==> src/rtl/sync_ram_host_ctrl.sv <==
// sync_ram_host_ctrl
//   Host-side initiator for a single-port synchronous RAM with a 1-cycle
//   registered read and an active-low synchronous clear. Requests arrive on a
//   valid/ready channel and are replayed onto the RAM port from registers.
//   Read data is returned in order through a small response FIFO. A credit
//   counter guarantees that this FIFO never overflows.
//
// Ports
//   clk, rst        : rising-edge clock, synchronous active-high reset
//   req_valid/ready : request handshake; req_we selects write(1)/read(0)
//   req_addr/wdata  : request address and write data
//   rsp_valid/ready : response handshake; rsp_rdata is the head FIFO entry
//   ram_rst_n       : RAM clear, registered copy of ~rst
//   ram_wr_en/addr/wr_data : registered RAM command
//   ram_rd_data     : RAM registered read data
module sync_ram_host_ctrl #(
  parameter int unsigned DATA_WIDTH = 4,
  parameter int unsigned ADDR_WIDTH = 2,
  parameter int unsigned RSP_DEPTH  = 4
) (
  input  logic                  clk,
  input  logic                  rst,
  input  logic                  req_valid,
  output logic                  req_ready,
  input  logic                  req_we,
  input  logic [ADDR_WIDTH-1:0] req_addr,
  input  logic [DATA_WIDTH-1:0] req_wdata,
  output logic                  rsp_valid,
  input  logic                  rsp_ready,
  output logic [DATA_WIDTH-1:0] rsp_rdata,
  output logic                  ram_rst_n,
  output logic                  ram_wr_en,
  output logic [ADDR_WIDTH-1:0] ram_addr,
  output logic [DATA_WIDTH-1:0] ram_wr_data,
  input  logic [DATA_WIDTH-1:0] ram_rd_data
);

  localparam int unsigned CNT_W = $clog2(RSP_DEPTH + 1);
  localparam int unsigned PTR_W = (RSP_DEPTH > 1) ? $clog2(RSP_DEPTH) : 1;

  logic                  rst_q;
  logic                  s1_rd;
  logic                  s2_rd;
  logic [CNT_W-1:0]      outstanding;
  logic [CNT_W-1:0]      fifo_count;
  logic [PTR_W-1:0]      wr_ptr;
  logic [PTR_W-1:0]      rd_ptr;
  logic [DATA_WIDTH-1:0] fifo_mem [RSP_DEPTH];

  logic accept;
  logic rd_accept;
  logic push;
  logic pop;

  function automatic logic [PTR_W-1:0] ptr_inc(input logic [PTR_W-1:0] p);
    return (p == PTR_W'(RSP_DEPTH - 1)) ? '0 : p + 1'b1;
  endfunction

  // req_ready depends only on registered state. Every accepted read owns a
  // FIFO slot from acceptance until it is popped, so the FIFO cannot overflow.
  always_comb begin
    req_ready = !rst_q && (outstanding < CNT_W'(RSP_DEPTH));
    accept    = req_valid && req_ready;
    rd_accept = accept && !req_we;
    rsp_valid = (fifo_count != '0);
    rsp_rdata = rsp_valid ? fifo_mem[rd_ptr] : '0;
    push      = s2_rd;
    pop       = rsp_valid && rsp_ready;
  end

  always_ff @(posedge clk) begin
    if (rst) begin
      rst_q       <= 1'b1;
      ram_rst_n   <= 1'b0;
      ram_wr_en   <= 1'b0;
      ram_addr    <= '0;
      ram_wr_data <= '0;
      s1_rd       <= 1'b0;
      s2_rd       <= 1'b0;
      outstanding <= '0;
      fifo_count  <= '0;
      wr_ptr      <= '0;
      rd_ptr      <= '0;
    end else begin
      rst_q     <= 1'b0;
      ram_rst_n <= 1'b1;

      // Stage 1: present the command to the RAM; address/data hold when idle.
      ram_wr_en <= accept && req_we;
      if (accept) begin
        ram_addr    <= req_addr;
        ram_wr_data <= req_wdata;
      end
      s1_rd <= rd_accept;
      // Stage 2: RAM samples ram_addr; its data is valid one cycle later.
      s2_rd <= s1_rd;

      case ({rd_accept, pop})
        2'b10:   outstanding <= outstanding + 1'b1;
        2'b01:   outstanding <= outstanding - 1'b1;
        default: outstanding <= outstanding;
      endcase

      case ({push, pop})
        2'b10:   fifo_count <= fifo_count + 1'b1;
        2'b01:   fifo_count <= fifo_count - 1'b1;
        default: fifo_count <= fifo_count;
      endcase

      if (push) wr_ptr <= ptr_inc(wr_ptr);
      if (pop)  rd_ptr <= ptr_inc(rd_ptr);
    end
  end

  // FIFO storage is left unreset; stale entries are never visible because
  // rsp_rdata is gated by rsp_valid.
  always_ff @(posedge clk) begin
    if (!rst && push) fifo_mem[wr_ptr] <= ram_rd_data;
  end

endmodule
==> config.mk <==
export PLATFORM = ihp-sg13g2
export DESIGN_NAME = sync_ram_host_ctrl
export DESIGN_NICKNAME = d
export VERILOG_FILES = /design/src/rtl/sync_ram_host_ctrl.sv
export SDC_FILE = /design/constraint.sdc
export NUM_CORES = 1
export LEC_CHECK = 0
export BUFFER_PORTS_ARGS = -buffer_cell sg13g2_buf_2
export CAP_MARGIN = 5
export CORE_MARGIN = 20
export CORE_UTILIZATION = 50
export DETAILED_ROUTE_END_ITERATION = 6
export GPL_ROUTABILITY_DRIVEN = 1
export GPL_TIMING_DRIVEN = 0
export PLACE_DENSITY = 0.73
export SYNTH_ARGS = -nofsm -noshare
export SYNTH_HDL_FRONTEND = slang
export SYNTH_SLANG_ARGS = --single-unit
==> constraint.sdc <==
create_clock -name clk -period 1.15 [get_ports clk]
set_input_delay 0.23 -clock clk [delete_from_list [all_inputs] [get_ports clk]]
set_output_delay 0.23 -clock clk [all_outputs]
set_load 0.01 [all_outputs]
* Yosys cells after proc, flatten, opt, wreduce, memory -nomap -nowiden
Memories as Yosys holds them, arrays and structs flattened. A register that Yosys moved wholly into a read port is not among the register bits.
Index checks and enable logic that the tools add are counted.
** Word-level totals
- Memory bits (writable) :: 16
- Word-level logic and storage cells :: 48
- Flip-flop bits (word level) :: 21
- Input bits :: 15
- ROM bits :: 0
- Bits in latches :: 0
- Memories :: 1
** Memory list
- fifo_mem :: words 4, width 4, read ports 1, clocked after memory_dff 1, wr ports 1, RTL line 48 : logic [DATA_WIDTH-1:0] fifo_mem [RSP_DEPTH];
** Operators by class
- Muxes and demuxes :: 11
- Bitwise gates (word level) :: 0
- $lt $le $gt $ge :: 1
- Eq/ne operators :: 6
- Add/subtract/negate cells :: 6
- Divide/modulo/power cells :: 0
- Multipliers :: 0
- Reductions and logical operators :: 12
- Shift operators :: 0
** Operators with widths (number)
- case mux 3 bit (2 select lines) :: 2
- == test 2 bit (second input constant) :: 4
- 2-to-1 mux 2 bit :: 4
- adder 3 x 1 -> 3 bit (second input constant) :: 2
- logical AND 1 bit :: 6
- subtractor 3 x 1 -> 3 bit (second input constant) :: 2
- adder 2 x 1 -> 2 bit (second input constant) :: 2
- == test 2 x 1 -> 1 bit (second input constant) :: 2
- 2-to-1 mux 1 bit :: 4
- 2-to-1 mux 4 bit :: 1
- nonzero test 2 bit :: 2
- zero test 1 bit :: 3
- < comparator 3 bit (second input constant) :: 1
- nonzero test 3 bit :: 1

* Longest topological paths before layout
Gate-level depths: netlist (run 1).
- Word-level depth :: 6
- Depth in mapped cells :: 6

* Worst setup path before layout (run 1)
OpenSTA, ideal clock, no wires.
- Kind :: reg2reg
- Start point :: register fifo_count[0]
- End point :: register outstanding[2]
- Clock period less this slack :: 0.995 ns
- Data required time :: 1.032 ns
- Arrival :: 0.877 ns
- Path buffers :: 2
- Setup slack :: 0.155 ns
- Cell stages (with the launch flop) :: 7
- Path through :: dfrbpq_1 or3_1 buf_4 and2_1 buf_4 mux2_1 mux2_1
** On the way
- Cells in the longest elaborated chain, start to end :: 4
- Elaborated cells between the ends (all ways) :: 6
** Ends and longest elaborated chain
- start, declared :: RTL line 45 : logic [CNT_W-1:0] fifo_count;
- start signal, assigned :: RTL line 105 : 2'b10: fifo_count <= fifo_count + 1'b1;
- start signal, assigned :: RTL line 106 : 2'b01: fifo_count <= fifo_count - 1'b1;
- start signal, assigned :: RTL line 107 : default: fifo_count <= fifo_count;
- nonzero test 3 bit (*) :: RTL line 65 : rsp_valid = (fifo_count != '0);
- named net rsp_valid :: RTL line 28 : output logic rsp_valid,
- logical AND 1 bit (*) :: RTL line 68 : pop = rsp_valid && rsp_ready;
- == test 2 x 1 -> 1 bit or == test 2 bit (tied branches) :: RTL line 98 : case ({rd_accept, pop})
- case mux 3 bit (2 select lines) or nonzero test 2 bit (tied branches)
- end signal, assigned :: RTL line 99 : 2'b10: outstanding <= outstanding + 1'b1;
- end signal, assigned :: RTL line 100 : 2'b01: outstanding <= outstanding - 1'b1;
- end signal, assigned :: RTL line 101 : default: outstanding <= outstanding;
- end, declared :: RTL line 44 : logic [CNT_W-1:0] outstanding;
Mark *: on every way through the listed nets, which the timed path passes. The rest lies on a longest branch.
A chain may end at the register's enable or synchronous reset.

==> run summary, run 1 <==
Status: complete, no violations
Syn avg cell area: 21.6 um^2
CTS tree: built
Core Util, Final: 0.647
DRT iter0 DRCs: 42
Worst path top cell family by delay: flip-flops
Critical path class: reg2out
Tap cells: 0
Final Routed Wirelength: 5110 um
Startpoint types: flop
Antenna violations before repair: 0
Clk Latency, worst-skew pair: 220 ps
Peak supply drop: 5.89 mV
Design area: 3920 um^2
#FFs+latches synth: 39
Pin count of the biggest net entering global routing: 9
Final setup vio count: 0
Register area share after synthesis: 0.590
Gpl congestion: 0.520
Post-synth cell types: 29
Die area: 14500 um^2
CP Capture Type: output port
CP required: 920 ps
CP peak stage delay: 250 ps
Period utilization: 0.965
Cell Area, Placed: 3780 um^2
Fmax: 901 MHz
RSZ-0062 raised after global routing: yes
CTS Buf Count: 9
Fin. Hold Viols: 0
Routed length per instance: 22.5 um
Final hold slack: 136 ps
Least-Margin Pin Slew: 284 ps
Synthesized area: 3240 um^2
Metal3 WL: 1990 um
Clock root buffer: buf_4
PD cells: 782 nW/um^2
DR vias: 1181
Clock tree buffer depth: 2
Buffers on Ports: 28
Total gr overflow: 0
Num ports: 29
Critical path, cell by cell: mux4_1 -> and2_1 -> buf_2
Cells after synthesis: 150
Worst Path Buf+Inv: 1
Metal4 WL post-DR: 49 um
Max-cap violations: 0
Core area: 6060 um^2
Final Max Slew Viols: 0
Top Layer Used: Metal4
Ys flop type: dfrbpq_1
Vias in the first global route: 1243
Via/cell ratio: 5.20
Layout area overhead: 21.1%
Post-route ant nets: 0
CP arrival: 880 ps
Fillers: 304
Pins over their fanout limit: 0
DP Cell Count: 218
Fin cells: 227
Final Critical Period: 1110 ps
# diodes: 0
Clock sink total: 39
Die extent in x: 121 um
Die H: 121 um
Routed length on Metal2: 3070 um
Max stage delay cell, worst path: dfrbpq_2
CP max FO: 4
Row cnt: 20
Initial core utilization: 0.535
Clock-pin slew on the worst setup and hold paths: 40 ps
H-tree depth: 3
Final Net Count: 243
Hpwl dp: 4130 um
Clock Skew: 4.37 ps
# DRC: 0
Drt pass-1 iters: 4
Slew HR: 0.887
Ratio of cells with drive above 1 in the final layout: 0.194
Static leakage: 153 nW
Total power: 3.07 mW
GRT Total Usage: 0.0508
YS warnings: 1
First-pass GRT wire length: 7820 um
Worst hold path class: in2reg
-- cell type report --
cell class,count,area (um^2),share of cell area
plain buffers,6,59.9,0.0153
clock inverters,1,5.44,0.00139
tie cells,39,283,0.0722
multi-input cells,99,1240,0.316
flip-flops and latches,39,1910,0.488
clock buffers,9,131,0.0333
repair buffers,30,269,0.0685
inverters,4,21.8,0.00555
-- metrics by stage --
step	TNS (ps)	worst slack (ps)
after floorplan	0	155
after global placement	-317	-82.2
after detailed placement	-303	-79.1
after CTS	0	19.4
after global routing	-32.5	-10.9
final	0	40.1
-- power by group --
part	internal, mW	total, mW	switching, mW
Combinational	0.271	0.446	0.175
Sequential	1.99	2.05	0.0661
Clock	0.289	0.569	0.280
Total	2.55	3.07	0.521
-- path summary, 6_finish.rpt --
path                                       end          start  slack [ps]  cells past startpoint
worst max-delay path              rsp_rdata[1]           flop          40                      3
worst min-delay path                     rst_q            rst         140                      1
worst max register to register  outstanding[1]  fifo_count[0]          70                      6
worst min register to register            push          s1_rd         260                      1
-- routing by layer --
metal | track usage | vias up
Metal3 | 0.0706 | 14
Metal5 | 0 | -
Metal4 | 0 | 0
Metal2 | 0.142 | 508
Metal1 | - | 659
-- flip-flops by register name, summed over array words and instances, names as in the netlist, named ones only --
signal	count
fifo_mem	16
ram_wr_data	4
fifo_count	3
outstanding	3
ram_addr	2
rd_ptr	2
wr_ptr	2
push	1
ram_rst_n	1
ram_wr_en	1
rst_q	1
s1_rd	1
-- kinds of logic (layout without fill, tap and decap cells) --
kind of cell	after synthesis	after routing	synth area share
multiplexers	26	26	0.170
flip-flops	39	39	0.590
XOR/XNOR	7	7	0.0314
AO/OA/AOI/OAI	13	13	0.0409
buffers and inverters	11	50	0.0274
other	1	39	0.00224
AND/OR/NAND/NOR	53	53	0.138
-- cells in the mapped netlist (all sizes together) (2+ instances only) --
| cell type | n | area [um^2] |
|---|---|---|
| inv | 4 | 21.8 |
| xor2 | 3 | 43.5 |
| a21oi | 7 | 63.5 |
| nand2 | 16 | 120 |
| a21o | 2 | 25.4 |
| buf | 7 | 67.1 |
| and2 | 6 | 54.4 |
| mux4 | 4 | 152 |
| xnor2 | 4 | 58.1 |
| nand3 | 3 | 27.2 |
| mux2 | 22 | 399 |
| nor2b | 6 | 54.4 |
| or2 | 2 | 18.1 |
| nor2 | 13 | 98.0 |
| dfrbpq | 39 | 1910 |
| o21ai | 2 | 18.1 |
| nor3 | 2 | 18.1 |
-- placed cells by master (no fill, tap or decap), types with 3 or more instances in the layout --
cell      count
a21oi_1       7
and2_1        6
buf_1         5
buf_2        29
buf_4        11
dfrbpq_1     38
inv_1         5
mux2_1       22
mux4_1        4
nand2_1      15
nand3_1       3
nor2_1       12
nor2b_1       6
tiehi        39
xnor2_1       4
xor2_1        3
-- timing repair --
item                       in CTS  in global routing
hold buffers                    0                  0
setup buffers                   0                  0
setup endpoints to repair       4                  8
gates resized for setup         1                  1
(Power assumes the default switching activity.)
==> inputs of run 2 (changes only) <==
Settings changed: CORE_UTILIZATION 50 to 56, PLACE_DENSITY 0.73 to 0.81.
==> run summary, run 2 (synthesis gave the netlist of run 1 again) <==
Worst path top cell family by delay: flip-flops
Num ports: 29 (unchanged)
Hpwl dp: 4100 um (-0.77%)
Final Critical Period: 1120 ps (+9.34 ps)
Top reg by flops: fifo_mem
CP required: 920 ps (about the same)
Antenna violations before repair: 0 (unchanged)
RSZ-0062 raised after global routing: yes
DRT iter0 DRCs: 77 (+83%)
Final Max Slew Viols: 0 (unchanged)
Pin count of the biggest net entering global routing: 9 (unchanged)
Die extent in x: 116 um (-3.7%)
Largest register FFs: 16 (unchanged)
Post-route ant nets: 0 (unchanged)
Clock Skew: 4.02 ps (-0.358 ps)
CP max FO: 4 (unchanged)
Clk Latency, worst-skew pair: 220 ps (about the same)
Buffers on Ports: 28 (unchanged)
Clock tree buffer depth: 2 (unchanged)
Vias in the first global route: 1297 (+4.3%)
Period utilization: 0.973 (+0.00812)
Post-CTS Setup Inserts: 0 (unchanged)
Most common cell after layout, fill and taps aside: tiehi
Routed length per instance: 22.7 um (+0.86%)
DR vias: 1183 (+0.17%)
Final setup vio count: 0 (unchanged)
Final hold slack: 136 ps (+0.184 ps)
CTS tree: built
Clock-pin slew on the worst setup and hold paths: 40 ps (about the same)
Fillers: 247 (-19%)
Ratio of cells with drive above 1 in the final layout: 0.198 (+0.00441)
Row cnt: 19 (-5.0%)
Initial core utilization: 0.595 (+0.0602)
CP Capture Type: output port
Peak supply drop: 7.79 mV (+32%)
Least-Margin Pin Slew: 264 ps (-20.2 ps)
Critical path, cell by cell: mux4_1 -> and2_1 -> buf_2
Commonest cells after routing, fill and taps aside: 39 x tiehi, 37 x dfrbpq_1, 29 x buf_2, 22 x mux2_1, 15 x nand2_1
Largest regs: fifo_mem x16, ram_wr_data x4
First-pass GRT wire length: 8230 um (+5.2%)
PD cells: 787 nW/um^2 (+0.62%)
Setup TNS: 0 ps (unchanged)
Die area: 13500 um^2 (-7.2%)
Fin. Hold Viols: 0 (unchanged)
Max-cap violations: 0 (unchanged)
Total gr overflow: 0 (unchanged)
Tap cells: 0 (unchanged)
CP arrival: 890 ps (about the same)
Layout area overhead: 21.1% (about the same)
# diodes: 0 (unchanged)
Clock sink total: 39 (unchanged)
Static leakage: 114 nW (-25%)
Final Net Count: 243 (unchanged)
Fmax: 893 MHz (-0.83%)
Core area: 5450 um^2 (-10%)
Status: complete, no violations
Worst hold path class: in2reg
Worst Path Buf+Inv: 1 (unchanged)
Startpoint types: flop
Final Routed Wirelength: 5150 um (+0.86%)
Via/cell ratio: 5.21 (+0.17%)
Slew HR: 0.895 (+0.00807)
# DRC: 0 (unchanged)
Routed length on Metal2: 3010 um (-1.8%)
CTS Buf Count: 9 (unchanged)
Metal3 WL: 2030 um (+2.2%)
Clock root buffer: buf_4
Die H: 116 um (-3.7%)
Pins over their fanout limit: 0 (unchanged)
Drt pass-1 iters: 4 (unchanged)
H-tree depth: 3 (unchanged)
Metal4 WL post-DR: 105 um (+110%)
CP peak stage delay: 260 ps (about the same)
Critical path class: reg2out
Gpl congestion: 0.522 (+0.42%)
GRT Total Usage: 0.0559 (+0.00503)
Max stage delay cell, worst path: dfrbpq_2
## run 2: final timing paths
check                                   start        endpoint  slack (ps)  cells past startpoint
worst min-delay path                      rst           rst_q         140                      1
worst max-delay path                     flop    rsp_rdata[1]          30                      3
worst min register to register          s1_rd            push         270                      1
worst max register to register  fifo_count[1]  outstanding[2]          80                      6
## run 2: power breakdown
group          internal [mW]  switching (mW)  total, mW
Clock                  0.289           0.288      0.577
Combinational          0.272           0.180      0.452
Sequential              1.99          0.0709       2.06
Total                   2.55           0.539       3.09
## run 2: repair_timing
item | CTS | global route
endpoints found under the setup margin | 4 | 9
resized for setup | 1 | 2
gates cloned | 0 | 0
hold buffers | 0 | 0
pin swaps | 0 | 2
## run 2: worst reg2reg max path, stage delays in order, from the launching register on
cell and delay, ps:
dfrbpq_1 230, or3_1 110, buf_4 110, and2_1 100, buf_4 110, mux2_1 170
mux2_1 130
## run 2: layer usage
metal,up-vias,share of wire,track usage
Metal5,-,0,0
Metal2,501,0.58,0.153
Metal4,0,0.020,0
Metal1,662,-,-
Metal3,20,0.39,0.0797
## run 2: through the flow
step | cell area (um^2) | total power, mW | utilization | setup slack, ps | cells
floorplan | 3520 | 2.40 | - | 155 | 188
global placement | 3770 | 2.50 | 0.692 | -55.6 | 216
detailed placement | 3780 | 2.53 | 0.695 | -77.7 | 218
CTS | 3920 | 3.11 | 0.719 | 6.71 | 227
global route | 3920 | 3.21 | 0.721 | -24.0 | 227
finish | 3920 | 3.09 | 0.721 | 30.8 | 227
## run 2: layout make-up
type	instances	area (um^2)	area share
buffer	6	59.9	0.0153
clock buffer	9	131	0.0333
clock inverter	1	5.44	0.00139
inverter	4	21.8	0.00555
multi-input combinational	99	1240	0.316
sequential	39	1910	0.488
tie	39	283	0.0721
timing repair buffer	30	269	0.0684
==> inputs of run 3 (changes only) <==
Settings changed: CORE_UTILIZATION 56 to 60, CTS_CLUSTER_DIAMETER set to 50, PLACE_DENSITY 0.81 to 0.86.
Clock period 1.15 ns to 1.3 ns, I/O delays scaled along.
==> run summary, run 3 (synthesis gave the netlist of run 1 again) <==
Status: complete, no violations
Drt pass-1 iters: 4 (unchanged)
Post-route ant nets: 0 (unchanged)
Static leakage: 85.0 nW (-26%)
Max-cap violations: 0 (unchanged)
DR vias: 1159 (-2.0%)
H-tree depth: 3 (unchanged)
Largest register FFs: 16 (unchanged)
Period utilization: 0.879
Largest regs: fifo_mem x16, ram_wr_data x4
Antenna violations before repair: 0 (unchanged)
Max stage delay cell, worst path: dfrbpq_2
CP required: 1040 ps (+120 ps)
Startpoint types: flop
Clock root buffer: buf_4
Clock sink total: 39 (unchanged)
Total gr overflow: 0 (unchanged)
Peak supply drop: 17.7 mV (+130%)
Fillers: 214 (-13%)
GRT Total Usage: 0.0593 (+0.00347)
CTS Buf Count: 9 (unchanged)
Worst Path Buf+Inv: 1 (unchanged)
Initial core utilization: 0.653 (+0.0578)
Final Net Count: 243 (unchanged)
CP peak stage delay: 260 ps (about the same)
Via/cell ratio: 5.11 (-2.0%)
Clock tree buffer depth: 2 (unchanged)
# diodes: 0 (unchanged)
Fmax: 875 MHz
Fin. Hold Viols: 0 (unchanged)
# DRC: 0 (unchanged)
Setup TNS: 0 ps (unchanged)
Pin count of the biggest net entering global routing: 9 (unchanged)
Most common cell after layout, fill and taps aside: tiehi
Clk Latency, worst-skew pair: 210 ps (about the same)
Pins over their fanout limit: 0 (unchanged)
Commonest cells after routing, fill and taps aside: 39 x tiehi, 38 x dfrbpq_1, 29 x buf_2, 22 x mux2_1, 15 x nand2_1
Least-Margin Pin Slew: 390 ps (+126 ps)
Hpwl dp: 4000 um (-2.3%)
Worst path top cell family by delay: flip-flops
Final Routed Wirelength: 4980 um (-3.3%)
Final Max Slew Viols: 0 (unchanged)
CTS tree: built
Layout area overhead: 20.8%
Tap cells: 0 (unchanged)
Die extent in x: 113 um (-2.2%)
Worst hold path class: in2reg
Slew HR: 0.844 (-0.0504)
CP max FO: 4 (unchanged)
Top reg by flops: fifo_mem
First-pass GRT wire length: 7860 um (-4.5%)
Die area: 12900 um^2 (-4.4%)
Clock Skew: 4.14 ps (+0.119 ps)
Clock-pin slew on the worst setup and hold paths: 40 ps (about the same)
Critical path, cell by cell: mux4_1 -> and2_1 -> buf_2
CP Capture Type: output port
Core area: 4960 um^2 (-8.9%)
Routed length per instance: 22.0 um (-3.3%)
Final setup vio count: 0 (unchanged)
Critical path class: reg2out
Total power: 2.71 mW (-12%)
RSZ-0062 raised after global routing: no
Gpl congestion: 0.531 (+1.7%)
Post-CTS Setup Inserts: 0 (unchanged)
Buffers on Ports: 28 (unchanged)
Final Critical Period: 1140 ps
Row cnt: 18 (-1)
Vias in the first global route: 1218 (-6.1%)
Ratio of cells with drive above 1 in the final layout: 0.189 (-0.00881)
CP arrival: 880 ps (about the same)
Die H: 113 um (-2.2%)
Num ports: 29 (unchanged)
PD cells: 693 nW/um^2 (-12%)
DRT iter0 DRCs: 81 (+5.2%)
## run 3: cell types whose count changed in the layout (fill, tap and decap cells not counted)
cell,delta
dfrbpq_1,+1
dfrbpq_2,-1
nor3_1,+1
nor3_2,-1
## run 3: worst reg2reg max path, stage by stage, from the launching register on
cell	delay [ps]
dfrbpq_1	240
or3_1	120
buf_4	110
and2_1	100
buf_4	110
mux2_1	170
mux2_1	130
## run 3: path summary, 6_finish.rpt
path	startpoint	end	slack (ps)	cells after the start
worst max-delay path	flop	rsp_rdata[1]	160	3
worst min-delay path	rst	rst_q	180	1
worst max register to register	fifo_count[0]	outstanding[1]	220	6
worst min register to register	s1_rd	push	270	1
## run 3: layout make-up
type,count,area (um^2),share of cell area
buffer,6,59.9,0.0153
clock buffer,9,131,0.0334
clock inverter,1,5.44,0.00139
inverter,4,21.8,0.00556
multi-input combinational,99,1230,0.315
sequential,39,1910,0.488
tie,39,283,0.0723
timing repair buffer,30,269,0.0686
## run 3: repair_timing
item,in CTS,in global routing
endpoints found under the hold margin,0,0
pin swaps,0,0
endpoints found under the setup margin,3,1
hold buffers,0,0
gates resized for setup,0,1
## run 3: per-stage QoR
stage               worst slack [ps]  instance area, um^2  hold slack (ps)  utilization  std cells
floorplan                        305                 3520              246            -        188
global placement                27.9                 3770              250        0.760        216
detailed placement              26.2                 3780              257        0.762        218
CTS                             51.5                 3910              167        0.788        227
global route                    89.2                 3920              153        0.789        227
finish                           157                 3920              182        0.789        227
## run 3: layer usage
| metal | global-route usage | part of all wire | up-vias | routed length, um |
|---|---|---|---|---|
| Metal1 | - | - | 659 | - |
| Metal2 | 0.165 | 0.58 | 482 | 2880 |
| Metal3 | 0.0833 | 0.40 | 18 | 1990 |
| Metal4 | 0 | 0.023 | 0 | 117 |
| Metal5 | 0 | 0 | - | 0 |
## run 3: report_power, final
group	internal, mW	switching [mW]	total (mW)
combinational	0.240	0.157	0.397
clock	0.255	0.241	0.497
sequential	1.76	0.0611	1.82
